This run uses the IHP SG13G2 PDK with a modified .lib file. The gates' delay, capacitance and power values were changed, so the results differ from those of the original IHP SG13G2. The other PDK files (.lef, .gds, wire RC) are unchanged.

**config.mk**
```make
export PLATFORM = ihp-sg13g2
export DESIGN_NAME = mem_arbiter
export DESIGN_NICKNAME = d
export VERILOG_FILES = /design/src/rtl/mem_arbiter.sv
export SDC_FILE = /design/constraint.sdc
export NUM_CORES = 1
export LEC_CHECK = 0
export BUFFER_PORTS_ARGS = -buffer_cell sg13g2_buf_2
export CAP_MARGIN = 20
export CORE_ASPECT_RATIO = 0.5
export CORE_MARGIN = 22
export CORE_UTILIZATION = 26
export DETAILED_ROUTE_END_ITERATION = 16
export LIB_FILES = /design/modified/sg13g2_stdcell_typ_1p20V_25C.lib
export PLACE_DENSITY_LB_ADDON = 0.2
export SYNTH_ARGS = -nofsm -noshare
export SYNTH_HDL_FRONTEND = slang
export SYNTH_SLANG_ARGS = --single-unit
```
**constraint.sdc**
```tcl
create_clock -name clk -period 0.85 [get_ports clk]
set_clock_uncertainty 0.05 [all_clocks]
set_input_delay 0.085 -clock clk [delete_from_list [all_inputs] [get_ports clk]]
set_output_delay 0.085 -clock clk [all_outputs]
set_load 0.02 [all_outputs]
```
**src/rtl/mem_arbiter.sv**
```systemverilog
// Two-master (instr/data) arbiter onto one req/gnt/rvalid memory port; zero-latency request and response paths.
// Holds at most DEPTH outstanding requests; MEM_ARB_RR_EN selects round-robin, otherwise data has fixed priority.
module mem_arbiter #(
  parameter int DEPTH = 2
) (
  input  logic        clk,
  input  logic        rst,
  input  logic        instr_req,
  output logic        instr_gnt,
  output logic        instr_rvalid,
  input  logic [31:0] instr_addr,
  output logic [31:0] instr_rdata,
  output logic        instr_err,
  input  logic        data_req,
  output logic        data_gnt,
  output logic        data_rvalid,
  input  logic        data_we,
  input  logic [3:0]  data_be,
  input  logic [31:0] data_addr,
  input  logic [31:0] data_wdata,
  output logic [31:0] data_rdata,
  output logic        data_err,
  output logic        mem_req,
  output logic        mem_we,
  output logic [3:0]  mem_be,
  output logic [31:0] mem_addr,
  output logic [31:0] mem_wdata,
  input  logic        mem_gnt,
  input  logic        mem_rvalid,
  input  logic [31:0] mem_rdata,
  input  logic        mem_err,
  output logic        proto_err
);

  localparam int CW = $clog2(DEPTH + 1);
  localparam int PW = (DEPTH > 1) ? $clog2(DEPTH) : 1;

  logic [CW-1:0]    count_q, count_d;
  logic [PW-1:0]    wr_ptr_q, wr_ptr_d;
  logic [PW-1:0]    rd_ptr_q, rd_ptr_d;
  logic [DEPTH-1:0] fifo_q, fifo_d;
  logic             proto_err_q, proto_err_d;

  logic win_vld, win_id, push, pop, head, resp_vld, empty;

`ifdef MEM_ARB_RR_EN
  // 0 = instr granted last, 1 = data granted last
  logic last_q, last_d;
  assign win_id = (instr_req && data_req) ? ~last_q : data_req;
`else
  assign win_id = data_req;
`endif

  assign win_vld  = instr_req || data_req;
  assign empty    = (count_q == '0);
  assign head     = fifo_q[rd_ptr_q];

  assign mem_req  = !rst && win_vld && (count_q < CW'(DEPTH));
  assign push     = mem_req && mem_gnt;
  assign resp_vld = !rst && mem_rvalid && !empty;
  assign pop      = resp_vld;

  assign mem_we    = win_id ? data_we    : 1'b0;
  assign mem_be    = win_id ? data_be    : 4'hF;
  assign mem_addr  = win_id ? data_addr  : instr_addr;
  assign mem_wdata = win_id ? data_wdata : 32'h0;

  assign instr_gnt    = push && !win_id;
  assign data_gnt     = push &&  win_id;
  assign instr_rvalid = resp_vld && !head;
  assign data_rvalid  = resp_vld &&  head;
  assign instr_rdata  = mem_rdata;
  assign data_rdata   = mem_rdata;
  assign instr_err    = instr_rvalid && mem_err;
  assign data_err     = data_rvalid && mem_err;
  assign proto_err    = proto_err_q;

  always_comb begin
    count_d     = count_q;
    wr_ptr_d    = wr_ptr_q;
    rd_ptr_d    = rd_ptr_q;
    fifo_d      = fifo_q;
    proto_err_d = proto_err_q || (mem_rvalid && empty);
    if (push) begin
      fifo_d[wr_ptr_q] = win_id;
      wr_ptr_d = (wr_ptr_q == PW'(DEPTH - 1)) ? '0 : wr_ptr_q + 1'b1;
    end
    if (pop) begin
      rd_ptr_d = (rd_ptr_q == PW'(DEPTH - 1)) ? '0 : rd_ptr_q + 1'b1;
    end
    case ({push, pop})
      2'b10:   count_d = count_q + 1'b1;
      2'b01:   count_d = count_q - 1'b1;
      default: count_d = count_q;
    endcase
  end

`ifdef MEM_ARB_RR_EN
  always_comb begin
    last_d = last_q;
    if (push) last_d = win_id;
  end

  always_ff @(posedge clk) begin
    if (rst) last_q <= 1'b0;
    else     last_q <= last_d;
  end
`endif

  always_ff @(posedge clk) begin
    if (rst) begin
      count_q     <= '0;
      wr_ptr_q    <= '0;
      rd_ptr_q    <= '0;
      fifo_q      <= '0;
      proto_err_q <= 1'b0;
    end else begin
      count_q     <= count_d;
      wr_ptr_q    <= wr_ptr_d;
      rd_ptr_q    <= rd_ptr_d;
      fifo_q      <= fifo_d;
      proto_err_q <= proto_err_d;
    end
  end

endmodule

```
**ihp-sg13g2_excerpts/config.mk**
```make
# Some lines of ihp-sg13g2/config.mk
# The design's config.mk overrides what is set with ?=.
export DONT_USE_CELLS += \
sg13g2_lgcp_1 \
sg13g2_sighold \
sg13g2_slgcp_1 \
sg13g2_dfrbp_2
export CORE_MARGIN ?= 17.5
export PLACE_DENSITY ?= 0.65
export MIN_ROUTING_LAYER    ?= Metal2
export MAX_ROUTING_LAYER    ?= Metal5
```
**ihp-sg13g2_excerpts/tech.lef**
```lef
# Some lines of ihp-sg13g2/lef/sg13g2_tech.lef
LAYER Metal2
  TYPE ROUTING ;
  DIRECTION VERTICAL ;
  PITCH 0.48 ;
  WIDTH 0.20 ;
END Metal2
LAYER Metal3
  TYPE ROUTING ;
  DIRECTION HORIZONTAL ;
  PITCH 0.42 ;
  WIDTH 0.20 ;
END Metal3
LAYER Metal4
  TYPE ROUTING ;
  DIRECTION VERTICAL ;
  PITCH 0.48 ;
  WIDTH 0.20 ;
END Metal4
LAYER Metal5
  TYPE ROUTING ;
  DIRECTION HORIZONTAL ;
  PITCH 0.42 ;
  WIDTH 0.20 ;
END Metal5
# Some lines of ihp-sg13g2/lef/sg13g2_stdcell.lef
SITE CoreSite
  CLASS CORE ;
  SIZE 0.48 BY 3.78 ;
END CoreSite
```
**ihp-sg13g2_excerpts/setRC.tcl**
```tcl
# Some lines of ihp-sg13g2/setRC.tcl
# Resistance in kohm and capacitance in pF, per um of wire. Final timing uses extracted values instead.
set_layer_rc -layer Metal2 -resistance 2.53519E-03 -capacitance 1.69121E-04
set_layer_rc -layer Metal3 -resistance 1.54329E-03 -capacitance 1.82832E-04
set_layer_rc -layer Metal4 -resistance 6.31424E-04 -capacitance 1.66454E-04
set_layer_rc -layer Metal5 -resistance 6.84051E-04 -capacitance 8.57431E-05
set_wire_rc -signal -resistance 2.07259E-03 -capacitance 1.73072E-04
set_wire_rc -clock -resistance 2.48603E-03 -capacitance 1.44812E-04
```
**ihp-sg13g2_excerpts/modified/cells.lib**
```liberty
/* Modified .lib (not the original IHP SG13G2 values) */
/* Excerpt of the modified library that the flow read. It holds, for a selection of cell families,
   the type with the most total area after synthesis of the first run. It also covers part of the
   worst setup path after synthesis of the first run. Delay tables are given for some arcs of that
   path, cut to the rows and columns near its slews and loads. Further tables are examples, with
   their first few index points only. Everything else is left out. */
/* /design/modified/sg13g2_stdcell_typ_1p20V_25C.lib (modified) */
library (sg13g2_stdcell_typ_1p20V_25C) {
  delay_model : table_lookup;
  capacitive_load_unit (1,pf);
  leakage_power_unit : "1pW";
  time_unit : "1ns";
  voltage_unit : "1V";
  nom_voltage : 1.2;
  power_lut_template (POWER_7x7ds1) {
    variable_1 : input_transition_time;
    variable_2 : total_output_net_capacitance;
  }
  lu_table_template (TIMING_DELAY_7x7ds1) {
    variable_1 : input_net_transition;
    variable_2 : total_output_net_capacitance;
  }
  power_lut_template (passive_POWER_7x1ds1) {
    variable_1 : input_transition_time;
  }
  cell (sg13g2_a21oi_1) {
    area : 9.072;
    cell_leakage_power : 91.5816;
    pin (Y) {
      direction : "output";
      function : "!((A1*A2)+B1)";
      max_capacitance : 0.3;
      timing () {
        related_pin : "A1";
        timing_sense : negative_unate;
        timing_type : combinational;
        cell_rise (TIMING_DELAY_7x7ds1) {
          index_1 ("0.0186, 0.0966, 0.174");
          index_2 ("0.001, 0.0234, 0.039");
          values ( \
            "0.0469102, 0.178703, 0.268736", \
            "0.0726478, 0.211162, 0.301619", \
            "0.0867366, 0.238452, 0.33006" \
          );
        }
      }
    }
    pin (A1) {
      direction : "input";
      capacitance : 0.00385782;
    }
    pin (A2) {
      direction : "input";
      capacitance : 0.00390335;
    }
    pin (B1) {
      direction : "input";
      capacitance : 0.00368421;
    }
  }
  cell (sg13g2_and2_1) {
    area : 9.072;
    cell_leakage_power : 82.566;
    pin (X) {
      direction : "output";
      function : "(A*B)";
      max_capacitance : 0.3;
      timing () {
        related_pin : "A";
        timing_sense : positive_unate;
        timing_type : combinational;
        cell_rise (TIMING_DELAY_7x7ds1) {
          index_1 ("0.0186, 0.0966");
          index_2 ("0.001, 0.0234");
          values ( \
            "0.0656345, 0.133731", \
            "0.0975023, 0.166563" \
          );
        }
      }
    }
    pin (A) {
      direction : "input";
      capacitance : 0.00274596;
    }
    pin (B) {
      direction : "input";
      capacitance : 0.00273901;
    }
  }
  cell (sg13g2_buf_1) {
    area : 7.2576;
    cell_leakage_power : 54.0553;
    pin (X) {
      direction : "output";
      function : "A";
      max_capacitance : 0.3;
      internal_power () {
        related_pin : "A";
        rise_power (POWER_7x7ds1) {
          index_1 ("0.0186, 0.0966, 0.174");
          index_2 ("0.001, 0.0234, 0.039");
          values ( \
            "0.00617157, 0.00661437, 0.006603", \
            "0.00587849, 0.00624144, 0.00632438", \
            "0.00591952, 0.00618578, 0.00619509" \
          );
        }
      }
    }
    pin (A) {
      direction : "input";
      capacitance : 0.00226339;
    }
  }
  cell (sg13g2_buf_8) {
    area : 23.5872;
    pin (X) {
      direction : "output";
      function : "A";
      max_capacitance : 2.4;
      timing () {
        related_pin : "A";
        timing_sense : positive_unate;
        timing_type : combinational;
        cell_rise (TIMING_DELAY_7x7ds1) {
          index_1 ("0.0186, 0.0966");
          index_2 ("0.001, 0.1872");
          values ( \
            "0.0558704, 0.128711", \
            "0.0936785, 0.167695" \
          );
        }
      }
    }
    pin (A) {
      direction : "input";
      capacitance : 0.00856578;
    }
  }
  cell (sg13g2_dfrbpq_1) {
    area : 48.9888;
    cell_leakage_power : 423.728;
    pin (Q) {
      direction : "output";
      function : "IQ";
      max_capacitance : 0.3;
      timing () {
        related_pin : "CLK";
        timing_sense : non_unate;
        timing_type : rising_edge;
        cell_rise (TIMING_DELAY_7x7ds1) {
          index_1 ("0.0186, 0.0966");
          index_2 ("0.001, 0.0234");
          values ( \
            "0.151623, 0.214909", \
            "0.188067, 0.251911" \
          );
        }
      }
    }
    pin (CLK) {
      direction : "input";
      capacitance : 0.00340671;
      internal_power () {
        rise_power (passive_POWER_7x1ds1) {
          index_1 ("0.0186, 0.0966, 0.174");
          values ( \
            "0.013698, 0.013219, 0.0132518" \
          );
        }
      }
    }
    pin (D) {
      direction : "input";
      capacitance : 0.00174613;
    }
    pin (RESET_B) {
      direction : "input";
      capacitance : 0.00625659;
    }
    ff (IQ,IQN) {
      clear : "RESET_B'";
      clocked_on : "CLK";
      next_state : "D";
    }
  }
  cell (sg13g2_inv_1) {
    area : 5.4432;
    cell_leakage_power : 40.9521;
    pin (Y) {
      direction : "output";
      function : "!(A)";
      max_capacitance : 0.3;
      timing () {
        related_pin : "A";
        timing_sense : negative_unate;
        timing_type : combinational;
        cell_rise (TIMING_DELAY_7x7ds1) {
          index_1 ("0.0186, 0.0966");
          index_2 ("0.001, 0.0234, 0.039");
          values ( \
            "0.0203591, 0.0840479, 0.126856", \
            "0.0394351, 0.126105, 0.170619" \
          );
        }
      }
    }
    pin (A) {
      direction : "input";
      capacitance : 0.00283878;
    }
  }
  cell (sg13g2_mux2_1) {
    area : 18.144;
    cell_leakage_power : 209.388;
    pin (X) {
      direction : "output";
      function : "(!S*A0)+(S*A1)";
      max_capacitance : 0.3;
      timing () {
        related_pin : "A0";
        timing_sense : positive_unate;
        timing_type : combinational;
        cell_rise (TIMING_DELAY_7x7ds1) {
          index_1 ("0.0186, 0.0966");
          index_2 ("0.001, 0.0234, 0.039");
          values ( \
            "0.0660981, 0.125182, 0.16232", \
            "0.0958103, 0.155173, 0.192392" \
          );
        }
      }
      internal_power () {
        related_pin : "S";
        rise_power (POWER_7x7ds1) {
          index_1 ("0.0186, 0.0966");
          index_2 ("0.001, 0.0234");
          values ( \
            "0.0120721, 0.0125783", \
            "0.0119506, 0.0124312" \
          );
        }
      }
    }
    pin (A0) {
      direction : "input";
      capacitance : 0.00414302;
    }
    pin (A1) {
      direction : "input";
      capacitance : 0.00429807;
    }
    pin (S) {
      direction : "input";
      capacitance : 0.00752496;
    }
  }
  cell (sg13g2_nand2b_1) {
    area : 9.072;
    cell_leakage_power : 82.3155;
    pin (Y) {
      direction : "output";
      function : "!(!A_N*B)";
      max_capacitance : 0.3;
      timing () {
        related_pin : "A_N";
        timing_sense : positive_unate;
        timing_type : combinational;
        cell_rise (TIMING_DELAY_7x7ds1) {
          index_1 ("0.0186, 0.0966, 0.174");
          index_2 ("0.001, 0.0234");
          values ( \
            "0.0536526, 0.12109", \
            "0.0880043, 0.15603", \
            "0.109669, 0.178317" \
          );
        }
      }
    }
    pin (A_N) {
      direction : "input";
      capacitance : 0.00233187;
    }
    pin (B) {
      direction : "input";
      capacitance : 0.00314638;
    }
  }
  cell (sg13g2_nor2_1) {
    area : 7.2576;
    cell_leakage_power : 60.5342;
    pin (Y) {
      direction : "output";
      function : "!(A+B)";
      max_capacitance : 0.3;
    }
    pin (A) {
      direction : "input";
      capacitance : 0.0040137;
    }
    pin (B) {
      direction : "input";
      capacitance : 0.00385316;
    }
  }
  cell (sg13g2_nor4_1) {
    area : 10.8864;
    pin (Y) {
      direction : "output";
      function : "!(A+B+C+D)";
      max_capacitance : 0.3;
      timing () {
        related_pin : "C";
        timing_sense : negative_unate;
        timing_type : combinational;
        cell_rise (TIMING_DELAY_7x7ds1) {
          index_1 ("0.0186, 0.0966, 0.174, 0.3294");
          index_2 ("0.001, 0.0234, 0.039");
          values ( \
            "0.112276, 0.41923, 0.630039", \
            "0.139801, 0.448945, 0.660484", \
            "0.159329, 0.477098, 0.688802", \
            "0.187752, 0.533879, 0.747684" \
          );
        }
      }
    }
    pin (A) {
      direction : "input";
      capacitance : 0.00394251;
    }
    pin (B) {
      direction : "input";
      capacitance : 0.00396396;
    }
    pin (C) {
      direction : "input";
      capacitance : 0.00392348;
    }
    pin (D) {
      direction : "input";
      capacitance : 0.00373902;
    }
  }
  cell (sg13g2_o21ai_1) {
    area : 9.072;
    cell_leakage_power : 116.509;
    pin (Y) {
      direction : "output";
      function : "!((A1+A2)*B1)";
      max_capacitance : 0.3;
      timing () {
        related_pin : "A1";
        timing_sense : negative_unate;
        timing_type : combinational;
        cell_fall (TIMING_DELAY_7x7ds1) {
          index_1 ("0.0186, 0.0966, 0.174");
          index_2 ("0.001, 0.0234");
          values ( \
            "0.0532941, 0.162592", \
            "0.084194, 0.203038", \
            "0.103369, 0.237243" \
          );
        }
      }
    }
    pin (A1) {
      direction : "input";
      capacitance : 0.0034727;
    }
    pin (A2) {
      direction : "input";
      capacitance : 0.00344082;
    }
    pin (B1) {
      direction : "input";
      capacitance : 0.00330592;
    }
  }
  cell (sg13g2_or2_2) {
    area : 10.8864;
    cell_leakage_power : 166.438;
    pin (X) {
      direction : "output";
      function : "(A+B)";
      max_capacitance : 0.6;
      timing () {
        related_pin : "A";
        timing_sense : positive_unate;
        timing_type : combinational;
        cell_rise (TIMING_DELAY_7x7ds1) {
          index_1 ("0.0186, 0.0966");
          index_2 ("0.001, 0.0468, 0.078");
          values ( \
            "0.0432753, 0.0898216, 0.118197", \
            "0.0702793, 0.117325, 0.145689" \
          );
        }
      }
    }
    pin (A) {
      direction : "input";
      capacitance : 0.0031438;
    }
    pin (B) {
      direction : "input";
      capacitance : 0.00292305;
    }
  }
  cell (sg13g2_tiehi) {
    area : 7.2576;
    cell_leakage_power : 32.517;
    pin (L_HI) {
      direction : "output";
      function : "1";
    }
  }
  cell (sg13g2_xnor2_1) {
    area : 14.5152;
    cell_leakage_power : 132.442;
    pin (Y) {
      direction : "output";
      function : "!(A^B)";
      max_capacitance : 0.3;
      timing () {
        related_pin : "A";
        timing_sense : non_unate;
        timing_type : combinational;
        cell_rise (TIMING_DELAY_7x7ds1) {
          index_1 ("0.0186, 0.0966, 0.174");
          index_2 ("0.001, 0.0234");
          values ( \
            "0.0369893, 0.126762", \
            "0.0557177, 0.148636", \
            "0.0673521, 0.16753" \
          );
        }
      }
    }
    pin (A) {
      direction : "input";
      capacitance : 0.00713967;
    }
    pin (B) {
      direction : "input";
      capacitance : 0.00646215;
    }
  }
}
```
The following results are with the modified .lib, not the original.
---- The excerpt's cells in the synthesized netlist of the first run ----
instances and area
  library cell                   count  total area (um2)
  mux2_1                         35     635.0
  buf_1                          68     493.5
  dfrbpq_1                       7      342.9
  and2_1                         35     317.5
  buf_8                          2      47.2
  nor2_1                         6      43.5
  nor4_1                         4      43.5
  nand2b_1                       4      36.3
  o21ai_1                        4      36.3
  a21oi_1                        3      27.2
  inv_1                          5      27.2
  xnor2_1                        1      14.5
  or2_2                          1      10.9
  tiehi                          1      7.3
  types not in the excerpt (10)  17     185.1
  total                          193    2268.0

---- Slew, load and delay along the worst setup path after synthesis of the first run ----
OpenSTA, ideal clock, no wires.
start of the path
  kind .................................... reg2out
  clock arrival at the launching flip-flop .. 0.0000 ns
arcs
  library cell  timing arc  edge in and out  input slew (ns)  fanout  output load (pF)  cell delay (ns)  output arrival (ns)
  dfrbpq_1      CLK -> Q    rise -> rise     0.0000           1       0.0087            0.1647           0.1647
  buf_8         A -> X      rise -> rise     0.0453           8       0.0276            0.0793           0.2440
  o21ai_1       A1 -> Y     rise -> fall     0.0284           4       0.0181            0.1414           0.3854
  nor4_1        C -> Y      fall -> rise     0.1410           1       0.0200            0.4174           0.8028
end of the path
  arrival time ............................ 0.8028 ns
  data required time ...................... 0.7150 ns
  setup slack ............................. -0.0878 ns

The following results are with the modified .lib, not the original.
==> results of run 1 <==
[power by group through the flow]
stage | registers (W) | clock network [W] | logic [W]
CTS | 0.000592 | 0.000288 | 0.000844
global placement | 0.000597 | 0 | 0.000822
finish | 0.000593 | 0.000278 | 0.000849
global route | 0.000594 | 0.000306 | 0.000899
detailed placement | 0.000598 | 0 | 0.000827
floorplan | 0.000597 | 0 | 0.000561
[Yosys cell counts, types with 2 or more instances]
master	number
dfrbpq_1	7
nor3_1	4
nor2_1	6
buf_2	4
nor4_1	4
mux2_1	35
buf_8	2
buf_1	68
and2_1	35
nor2b_1	2
nand2b_1	4
o21ai_1	4
a21oi_1	3
inv_1	5
[kinds of logic after synthesis]
group                  Yosys count  share of synthesized area (%)
AO/OA/AOI/OAI                    8                           3.44
XOR/XNOR                         2                           1.28
buffers and inverters           80                           27.3
flip-flops                       7                           15.1
multiplexers                    35                           28.0
other                            1                          0.320
AND/OR/NAND/NOR                 60                           24.6
[registers in the layout (all words and copies together), names as in the netlist]
register,cells
fifo_q,2
count_q,2
proto_err,1
rd_ptr_q,1
wr_ptr_q,1
[cells in the final DEF (no fill, tap or decap), types with 2 or more instances in the layout]
cell type and count:
buf_2 194, and2_1 35, mux2_1 34, buf_8 8
buf_1 8, tiehi 7, nor2_1 6, inv_1 5
nand2b_1 4, nor3_2 4, o21ai_1 4, buf_4 4
dfrbpq_1 4, a21oi_1 3, dfrbpq_2 3, nor4_2 2
nor2b_1 2, nor4_1 2
[worst max-delay path by stage]
stage	end	from	depth (start not counted)
final	instr_err	rd_ptr_q	3
after global routing	instr_err	count_q[1]	4
after CTS	instr_err	count_q[1]	4
after detailed placement	mem_wdata[18]	data_req	5
after global placement	fifo_q[1]	count_q[1]	3
after floorplan	instr_rvalid	count_q[1]	3
[final cells by class]
class / count / share of cell area [%]
Tie cell: 7 / 1.32
Multi-Input combinational cell: 105 / 35.2
Inverter: 5 / 0.708
Timing Repair Buffer: 210 / 52.2
Sequential cell: 7 / 9.07
Clock buffer: 4 / 1.51
[layer usage]
metal / share of wire [%] / vias up / routed length (µm) / global-route usage (%)
Metal1: - / 848 / - / -
Metal2: 71 / 700 / 7270 / 20.8
Metal3: 27 / 66 / 2800 / 7.32
Metal4: 2.1 / 0 / 211 / 0.635
Metal5: 0 / - / 0 / 0
[worst max-delay path, stage by stage (launching register included)]
cell      delay, ps
dfrbpq_2        190
mux2_2          180
nor4_2          150
buf_2           140
[timing repair]
item,4_1_cts,5_1_grt
resized for setup,9,10
pin swaps,2,3
endpoints found under the setup margin,7,23
setup buffers,4,2
[through the flow]
step	hold slack, ps	cells	instance area, µm²	TNS [ps]
after global placement	120	330	3670	0
after floorplan	157	199	2330	-53.1
after CTS	78.5	338	3790	-566
final	81.2	338	3840	-487
after global routing	78.4	338	3840	-1150
after detailed placement	120	330	3670	0
==> reports/qor.txt, run 1 <==
Clk network pwr share -> 16.2%
Well-Tap Cells -> 0
Area Growth Syn to Fin -> 69.4%
RR Startpoint -> count_q[1]
Final-layout fill cell count -> 548
Comb pwr share -> 49.3%
GR Overflow Total -> 0
Worst Setup End Kind -> primary output
Max-cap violation count -> 0
Die Width -> 176 µm
Synth area leader -> mux2_1
# DRC -> 0
Hold path startpoint -> rst
RSZ-0062 raised after global routing -> true
Outcome -> complete, but fails checks
CP max FO -> 4
Worst Hold Class -> in -> reg
Switch Pwr -> 0.000480 W
VDD IR max -> 6160 µV
Register bit total from synthesis -> 7
Clk buf depth -> 2
Worst-path clk slew -> 40 ps
Worst slack, placed -> 12.6 ps
Post-synthesis cell area -> 2270 µm²
Switching share of power -> 27.9%
Antenna violations before repair -> 0
I/O pin total -> 281
Share of power burned in registers -> 34.5%
Max-fanout violation count -> 0
# clock sinks -> 7
CP Data Required Time -> 710 ps
Synth top area share -> 28.0%
Final Util -> 45.3%
GPL Wtd Cong -> 0.575
CTS Buf Count -> 3
DR pass1 iterations -> 4
Min-Delay Endpoint -> rd_ptr_q
P_int -> 0.00124 W
Pleak -> 180 nW
Root Driver -> buf_4
H-tree levels -> 1
# port buffers -> 184
Tightest Pin Transition -> 168 ps
CP arrival -> 820 ps
PnR Total Power -> 0.00172 W
Routed WL -> 10,300 µm
Worst reg-to-reg path cell count -> 4
Worst setup path category -> reg -> out
Reg2reg setup slack -> -30 ps
Final Critical Period -> 956 ps
CTS tree -> built
Via-per-instance ratio -> 4.78
Initial Util -> 26.7%
Cells after Synth -> 193
Register area share after synthesis -> 15.1%
Largest cells by area after synthesis -> mux2_1 28%, buf_1 22%, dfrbpq_1 15%
Post-DP HPWL -> 9460 µm
Primary FF master, synth -> dfrbpq_1
Worst setup margin -> -106 ps
Multi-input logic area -> 1350 µm²
Finish-stage setup viols -> 8
Core ar. -> 8480 µm²
Library cells used by synthesis -> 24
Total GRT Usage -> 6.74%
Share of the clock period used by the worst path -> 112%
Hold Crit Depth -> 2
Slew Limit Fails -> 0
Share of cells above drive strength 1 -> 64.5%
CP Launch Type -> register
WL/cell -> 30.4 µm
First-pass GRT wire length -> 14,200 µm
Fmax -> 1.05 GHz
Number of global-route vias before repair -> 1,748
Slew headroom -> 93.3%
Hold buffers post-CTS -> 0
Failing checks -> negative setup slack
RR Endpoint -> fifo_q[0]
DRT iter0 DRCs -> 64
Chip height -> 110 µm
Syn_area_per_cell -> 11.8 µm²
Final net count -> 479
Row cnt -> 17
Power per Cell Area -> 448 nW/µm²
Post-route ant nets -> 0
Worst skew pair latency -> 170 ps
Vias -> 1,614
Final Hold Viols -> 0
Die Area -> 19,400 µm²
Register area -> 348 µm²
N_diodes -> 0
Synth warn -> 1
Largest net degree at the start of global routing -> 9
No activity file was read; power rests on OpenSTA's default activity.
==> run 2: changes to the inputs <==
==> constraint.sdc (replaced) <==
create_clock -name clk -period 0.85 [get_ports clk]
set_clock_uncertainty 0.05 [all_clocks]
set_input_delay 0.0425 -clock clk [delete_from_list [all_inputs] [get_ports clk]]
set_output_delay 0.0425 -clock clk [all_outputs]
set_load 0.02 [all_outputs]
The following results are with the modified .lib, not the original.
==> run 2 against run 1 <==
The run still ends with negative setup slack unresolved. Flip-flop and latch count did not move. Setup slack improved by 31 ps. Power fell by 0.32%. Critical endpoint unchanged. Count of clock-buffer cells in the layout did not move. Non-clock buffer count rose by 1. Largest cell class unchanged. Wire length rose by 4.6%. Sequential power barely moved. Combinational power fell by 2%. Register-to-register slack got worse by 30 ps. Via count rose by 4.2%.
==> reports/qor.txt, run 2 (synthesized netlist as in run 1, its figures left out) <==
Commonest non-fill, non-tap cells in the layout -> 187 x buf_2, 35 x and2_1, 35 x mux2_1, 15 x buf_1
Busiest grt layer -> Metal2
Max-fanout violation count -> 0
WHS -> 30.3 ps
Post-DP Area -> 3640 µm²
Pleak -> 176 nW
Critical Path Max Stage Delay -> 190 ps
CP Data Required Time -> 760 ps
CP dominant cell by count -> buf_2
Die Area -> 19,400 µm²
CTS Buf Count -> 3
Worst Setup End Kind -> primary output
Core ar. -> 8480 µm²
CP max FO -> 3
CP Cell Sequence -> o21ai_1 > buf_2 > nor4_2 > buf_2
Share of cells above drive strength 1 -> 61.9%
VDD IR max -> 3110 µV
Routed wl Metal4 -> 366 µm
I/O pin total -> 281
Power per Cell Area -> 448 nW/µm²
Slowest-stage cell, CP -> dfrbpq_2
Slew headroom -> 92.3%
Initial Util -> 26.7%
Failing checks -> negative setup slack
Final Hold Viols -> 0
Worst setup margin -> -74.4 ps
Post-DP HPWL -> 9610 µm
CP arrival -> 830 ps
Row cnt -> 17
RSZ-0062 raised after global routing -> true
Via-per-instance ratio -> 4.96
Worst skew pair latency -> 170 ps
N_diodes -> 0
Final Cell Area -> 3830 µm²
DR pass1 iterations -> 4
Metal3 wire length -> 3010 µm
Antenna violations before repair -> 0
Final-layout fill cell count -> 583
Max-cap violation count -> 0
Top flop regs -> count_q: 2 flops, fifo_q: 2 flops
Worst setup path category -> reg -> out
GR Overflow Total -> 0
Worst-path clk slew -> 40 ps
Final Critical Period -> 924 ps
# DRC -> 0
Fmax -> 1.08 GHz
Slew Limit Fails -> 0
Final net count -> 480
Root Driver -> buf_4
# port buffers -> 184
Metal3 Use GR -> 7.00%
Share of the clock period used by the worst path -> 109%
Most common cell after layout, fill and taps aside -> buf_2
Metal2 Usage GRT -> 21.7%
Worst Hold Class -> in -> reg
H-tree levels -> 1
Global-route track usage on Metal4 -> 0.870%
GPL Wtd Cong -> 0.559
CTS tree -> built
DRT iter0 DRCs -> 98
Outcome -> complete, but fails checks
Post-route ant nets -> 0
Metal2 Wirelength -> 7380 µm
Vias -> 1,682
WL/cell -> 31.7 µm
Well-Tap Cells -> 0
Total GRT Usage -> 6.89%
Routed WL -> 10,700 µm
Tightest Pin Transition -> 193 ps
Clk buf depth -> 2
Largest net degree at the start of global routing -> 9
Chip height -> 110 µm
CP Launch Type -> register
First-pass GRT wire length -> 14,200 µm
Finish-stage setup viols -> 10
Area Growth Syn to Fin -> 68.8%
Number of global-route vias before repair -> 1,712
# clock sinks -> 7
Die Width -> 176 µm
[run 2: changes by cell type in the layout (fill, tap and decap cells not counted), sizes merged]
cell  change
buf       +1
[run 2: worst max-delay path: cells and delay by family, from the launching register on]
kind            cells  cell delay [ps]
simple gates        1              130
compound gates      1              100
buf+inv             2              240
flops               1              190
[run 2: layout make-up]
class | count | area, µm² | share of cell area (%)
clock buffer | 4 | 58.1 | 1.52
inverter | 5 | 27.2 | 0.711
timing repair buffer | 211 | 2000 | 52.2
tie | 7 | 50.8 | 1.33
multi-input combinational | 105 | 1350 | 35.2
sequential | 7 | 347 | 9.05
[run 2: routing by layer]
metal,share of wire (%),vias to the layer above
Metal4,3.4,0
Metal3,28,57
Metal5,0,-
Metal2,69,773
Metal1,-,852
[run 2: metrics by stage]
| step | instances | utilization (%) | TNS (ps) | total power (W) | worst slack, ps |
|---|---|---|---|---|---|
| 6_report | 339 | 45.1 | -415 | 0.00171 | -74.4 |
| 5_1_grt | 339 | 45.1 | -886 | 0.00178 | -149 |
| 4_1_cts | 336 | 44.1 | -220 | 0.00171 | -80.3 |
| 3_5_place_dp | 330 | 43.0 | 0 | 0.00142 | 45.6 |
| 3_3_place_gp | 330 | 43.0 | 0 | 0.00141 | 37.4 |
| 2_1_floorplan | 199 | - | 0 | 0.00116 | 5.40 |
[run 2: path summary, 6_finish.rpt]
check / from / to / slack (ps) / cells past startpoint
hold / removal: rst / wr_ptr_q / 30 / 2
hold reg to reg: proto_err / proto_err / 270 / 2
setup / recovery: count_q[1] / instr_err / -70 / 4
setup reg to reg: count_q[1] / count_q[0] / -60 / 5
[run 2: repair_timing]
item,in CTS,in global routing
setup buffers,3,3
pin swaps,1,3
gates resized for setup,6,8
endpoints found under the setup margin,6,12
hold buffers,0,0
[run 2: where the power goes]
group	internal, W	switching [W]
Combinational	0.000456	0.000380
Clock	0.000185	0.000100
Sequential	0.000585	0.00000838
Total	0.00123	0.000488
==> run 3: changes to the inputs <==
--- a/config.mk
+++ b/config.mk
@@ -10,6 +10,7 @@
 export CORE_ASPECT_RATIO = 0.5
 export CORE_MARGIN = 22
 export CORE_UTILIZATION = 26
+export CTS_BUF_LIST = sg13g2_buf_16
 export DETAILED_ROUTE_END_ITERATION = 16
 export LIB_FILES = /design/modified/sg13g2_stdcell_typ_1p20V_25C.lib
 export PLACE_DENSITY_LB_ADDON = 0.2
The following results are with the modified .lib, not the original.
==> run 3 against run 2 <==
The run still ends with negative setup slack unresolved. Hold slack improved by 4.7 ps. Via count decreased by 3.4%. Final cell count decreased by 1.2%. Power grew 24%. Maximum frequency grew 6.3%. Combinational power fell by 0.5%. Critical path depth unchanged. Sequential power barely moved. Register-to-register slack gained 60 ps. Critical path type unchanged. Highest routed layer unchanged.
==> reports/qor.txt, run 3 (synthesized netlist as in run 1, its figures left out) <==
Outcome -> complete, but fails checks
Failing checks -> negative setup slack
Initial Util -> 26.7%
Final Hold Viols -> 0
# DRC -> 0
Worst setup margin -> -19.7 ps
Via-per-instance ratio -> 4.85
Well-Tap Cells -> 0
I/O pin total -> 281
CP Launch Type -> register
Max-fanout violation count -> 0
Worst skew pair latency -> 120 ps
Worst Setup End Kind -> primary output
Final net count -> 476
Share of cells above drive strength 1 -> 62.4%
Die Width -> 176 µm
CTS Buf Count -> 3
Final Critical Period -> 870 ps
CP max FO -> 3
CP arrival -> 780 ps
Routed WL -> 10,600 µm
Power per Cell Area -> 547 nW/µm²
Total GRT Usage -> 6.83%
RSZ-0062 raised after global routing -> true
Most common cell after layout, fill and taps aside -> buf_2
Switch Pwr -> 0.000527 W
GR Overflow Total -> 0
N_diodes -> 0
Slew headroom -> 92.9%
Finish-stage setup viols -> 3
Worst setup path category -> reg -> out
Vias -> 1,624
DR pass1 iterations -> 4
Top flop regs -> count_q: 2 flops, fifo_q: 2 flops
P_int -> 0.00160 W
GPL Wtd Cong -> 0.559
Core ar. -> 8480 µm²
CP Launch Point -> count_q[0]
Pleak -> 176 nW
Commonest non-fill, non-tap cells in the layout -> 186 x buf_2, 35 x and2_1, 35 x mux2_1, 12 x buf_1, 7 x tiehi
Clk buf depth -> 2
Worst Hold Class -> in -> out
Comb pwr share -> 39.2%
Share of power burned in registers -> 28.0%
VDD IR max -> 2830 µV
Share of the clock period used by the worst path -> 102%
WL/cell -> 31.8 µm
# port buffers -> 184
Worst-path clk slew -> 20 ps
Fmax -> 1.15 GHz
Die Area -> 19,400 µm²
Slew Limit Fails -> 0
DRT iter0 DRCs -> 79
H-tree levels -> 1
RR Startpoint -> count_q[1]
Clk network pwr share -> 32.8%
# clock sinks -> 7
Chip height -> 110 µm
CTS tree -> built
Final-layout fill cell count -> 567
Post-route ant nets -> 0
Hold path startpoint -> mem_rdata[29]
Post-DP HPWL -> 9610 µm
Max-cap violation count -> 0
Antenna violations before repair -> 0
Root Driver -> buf_16
Switching share of power -> 24.8%
Tightest Pin Transition -> 178 ps
Number of global-route vias before repair -> 1,694
CP Data Required Time -> 760 ps
First-pass GRT wire length -> 14,100 µm
Setup_tns -> -39.2 ps
Row cnt -> 17
PnR Total Power -> 0.00213 W
Area Growth Syn to Fin -> 71.2%
Largest net degree at the start of global routing -> 9
-- run 3: cell count changes in the layout (fill, tap and decap cells not counted), sizes merged --
cell	previous run	this run
buf	215	210
inv	5	6
-- run 3: timing repair --
| item | 4_1_cts | 5_1_grt |
|---|---|---|
| hold buffers | 0 | 0 |
| setup endpoints to repair | 6 | 11 |
| setup buffers | 2 | 0 |
| pin swaps | 3 | 2 |
| gates resized for setup | 5 | 9 |
-- run 3: area by class of cell --
class / instances / area [µm²] / share of cell area (%)
clock inverters: 1 / 5.44 / 0.140
tie cells: 7 / 50.8 / 1.31
repair buffers: 207 / 1960 / 50.5
clock buffers: 3 / 136 / 3.50
flip-flops and latches: 7 / 347 / 8.93
inverters: 5 / 27.2 / 0.701
multi-input cells: 105 / 1360 / 35.0
-- run 3: power by group through the flow --
stage / logic (W) / clock network (W) / registers, W
after detailed placement: 0.000818 / 0 / 0.000599
final: 0.000832 / 0.000698 / 0.000595
after CTS: 0.000827 / 0.000707 / 0.000595
after global placement: 0.000810 / 0 / 0.000598
after floorplan: 0.000559 / 0 / 0.000598
after global routing: 0.000879 / 0.000717 / 0.000597
-- run 3: routing by layer --
metal	global-route usage (%)	wire [µm]	part of all wire (%)
Metal5	0	0	0
Metal3	7.04	2960	28
Metal4	0.870	311	2.9
Metal2	21.4	7370	69
-- run 3: worst max-delay path: stages, from the launching register on --
cell and delay [ps]:
dfrbpq_2 180, o21ai_1 110, buf_2 110, nor4_2 130, buf_2 130
-- run 3: final timing paths --
path,end,slack [ps],cells after the start
max,instr_err,-20,4
min reg2reg,proto_err,260,2
min,data_rdata[29],40,0
max reg2reg,fifo_q[0],0,3
-- run 3: stage by stage --
stage	util (%)	cells	setup WS (ps)	area [µm²]	hold WS, ps
2_1_floorplan	-	199	5.40	2320	114
3_3_place_gp	43.0	330	37.4	3640	35.1
3_5_place_dp	43.0	330	45.6	3640	35.1
4_1_cts	45.1	335	-29.3	3820	35.1
5_1_grt	45.8	335	-87.3	3880	35.2
6_report	45.8	335	-19.7	3880	35.0
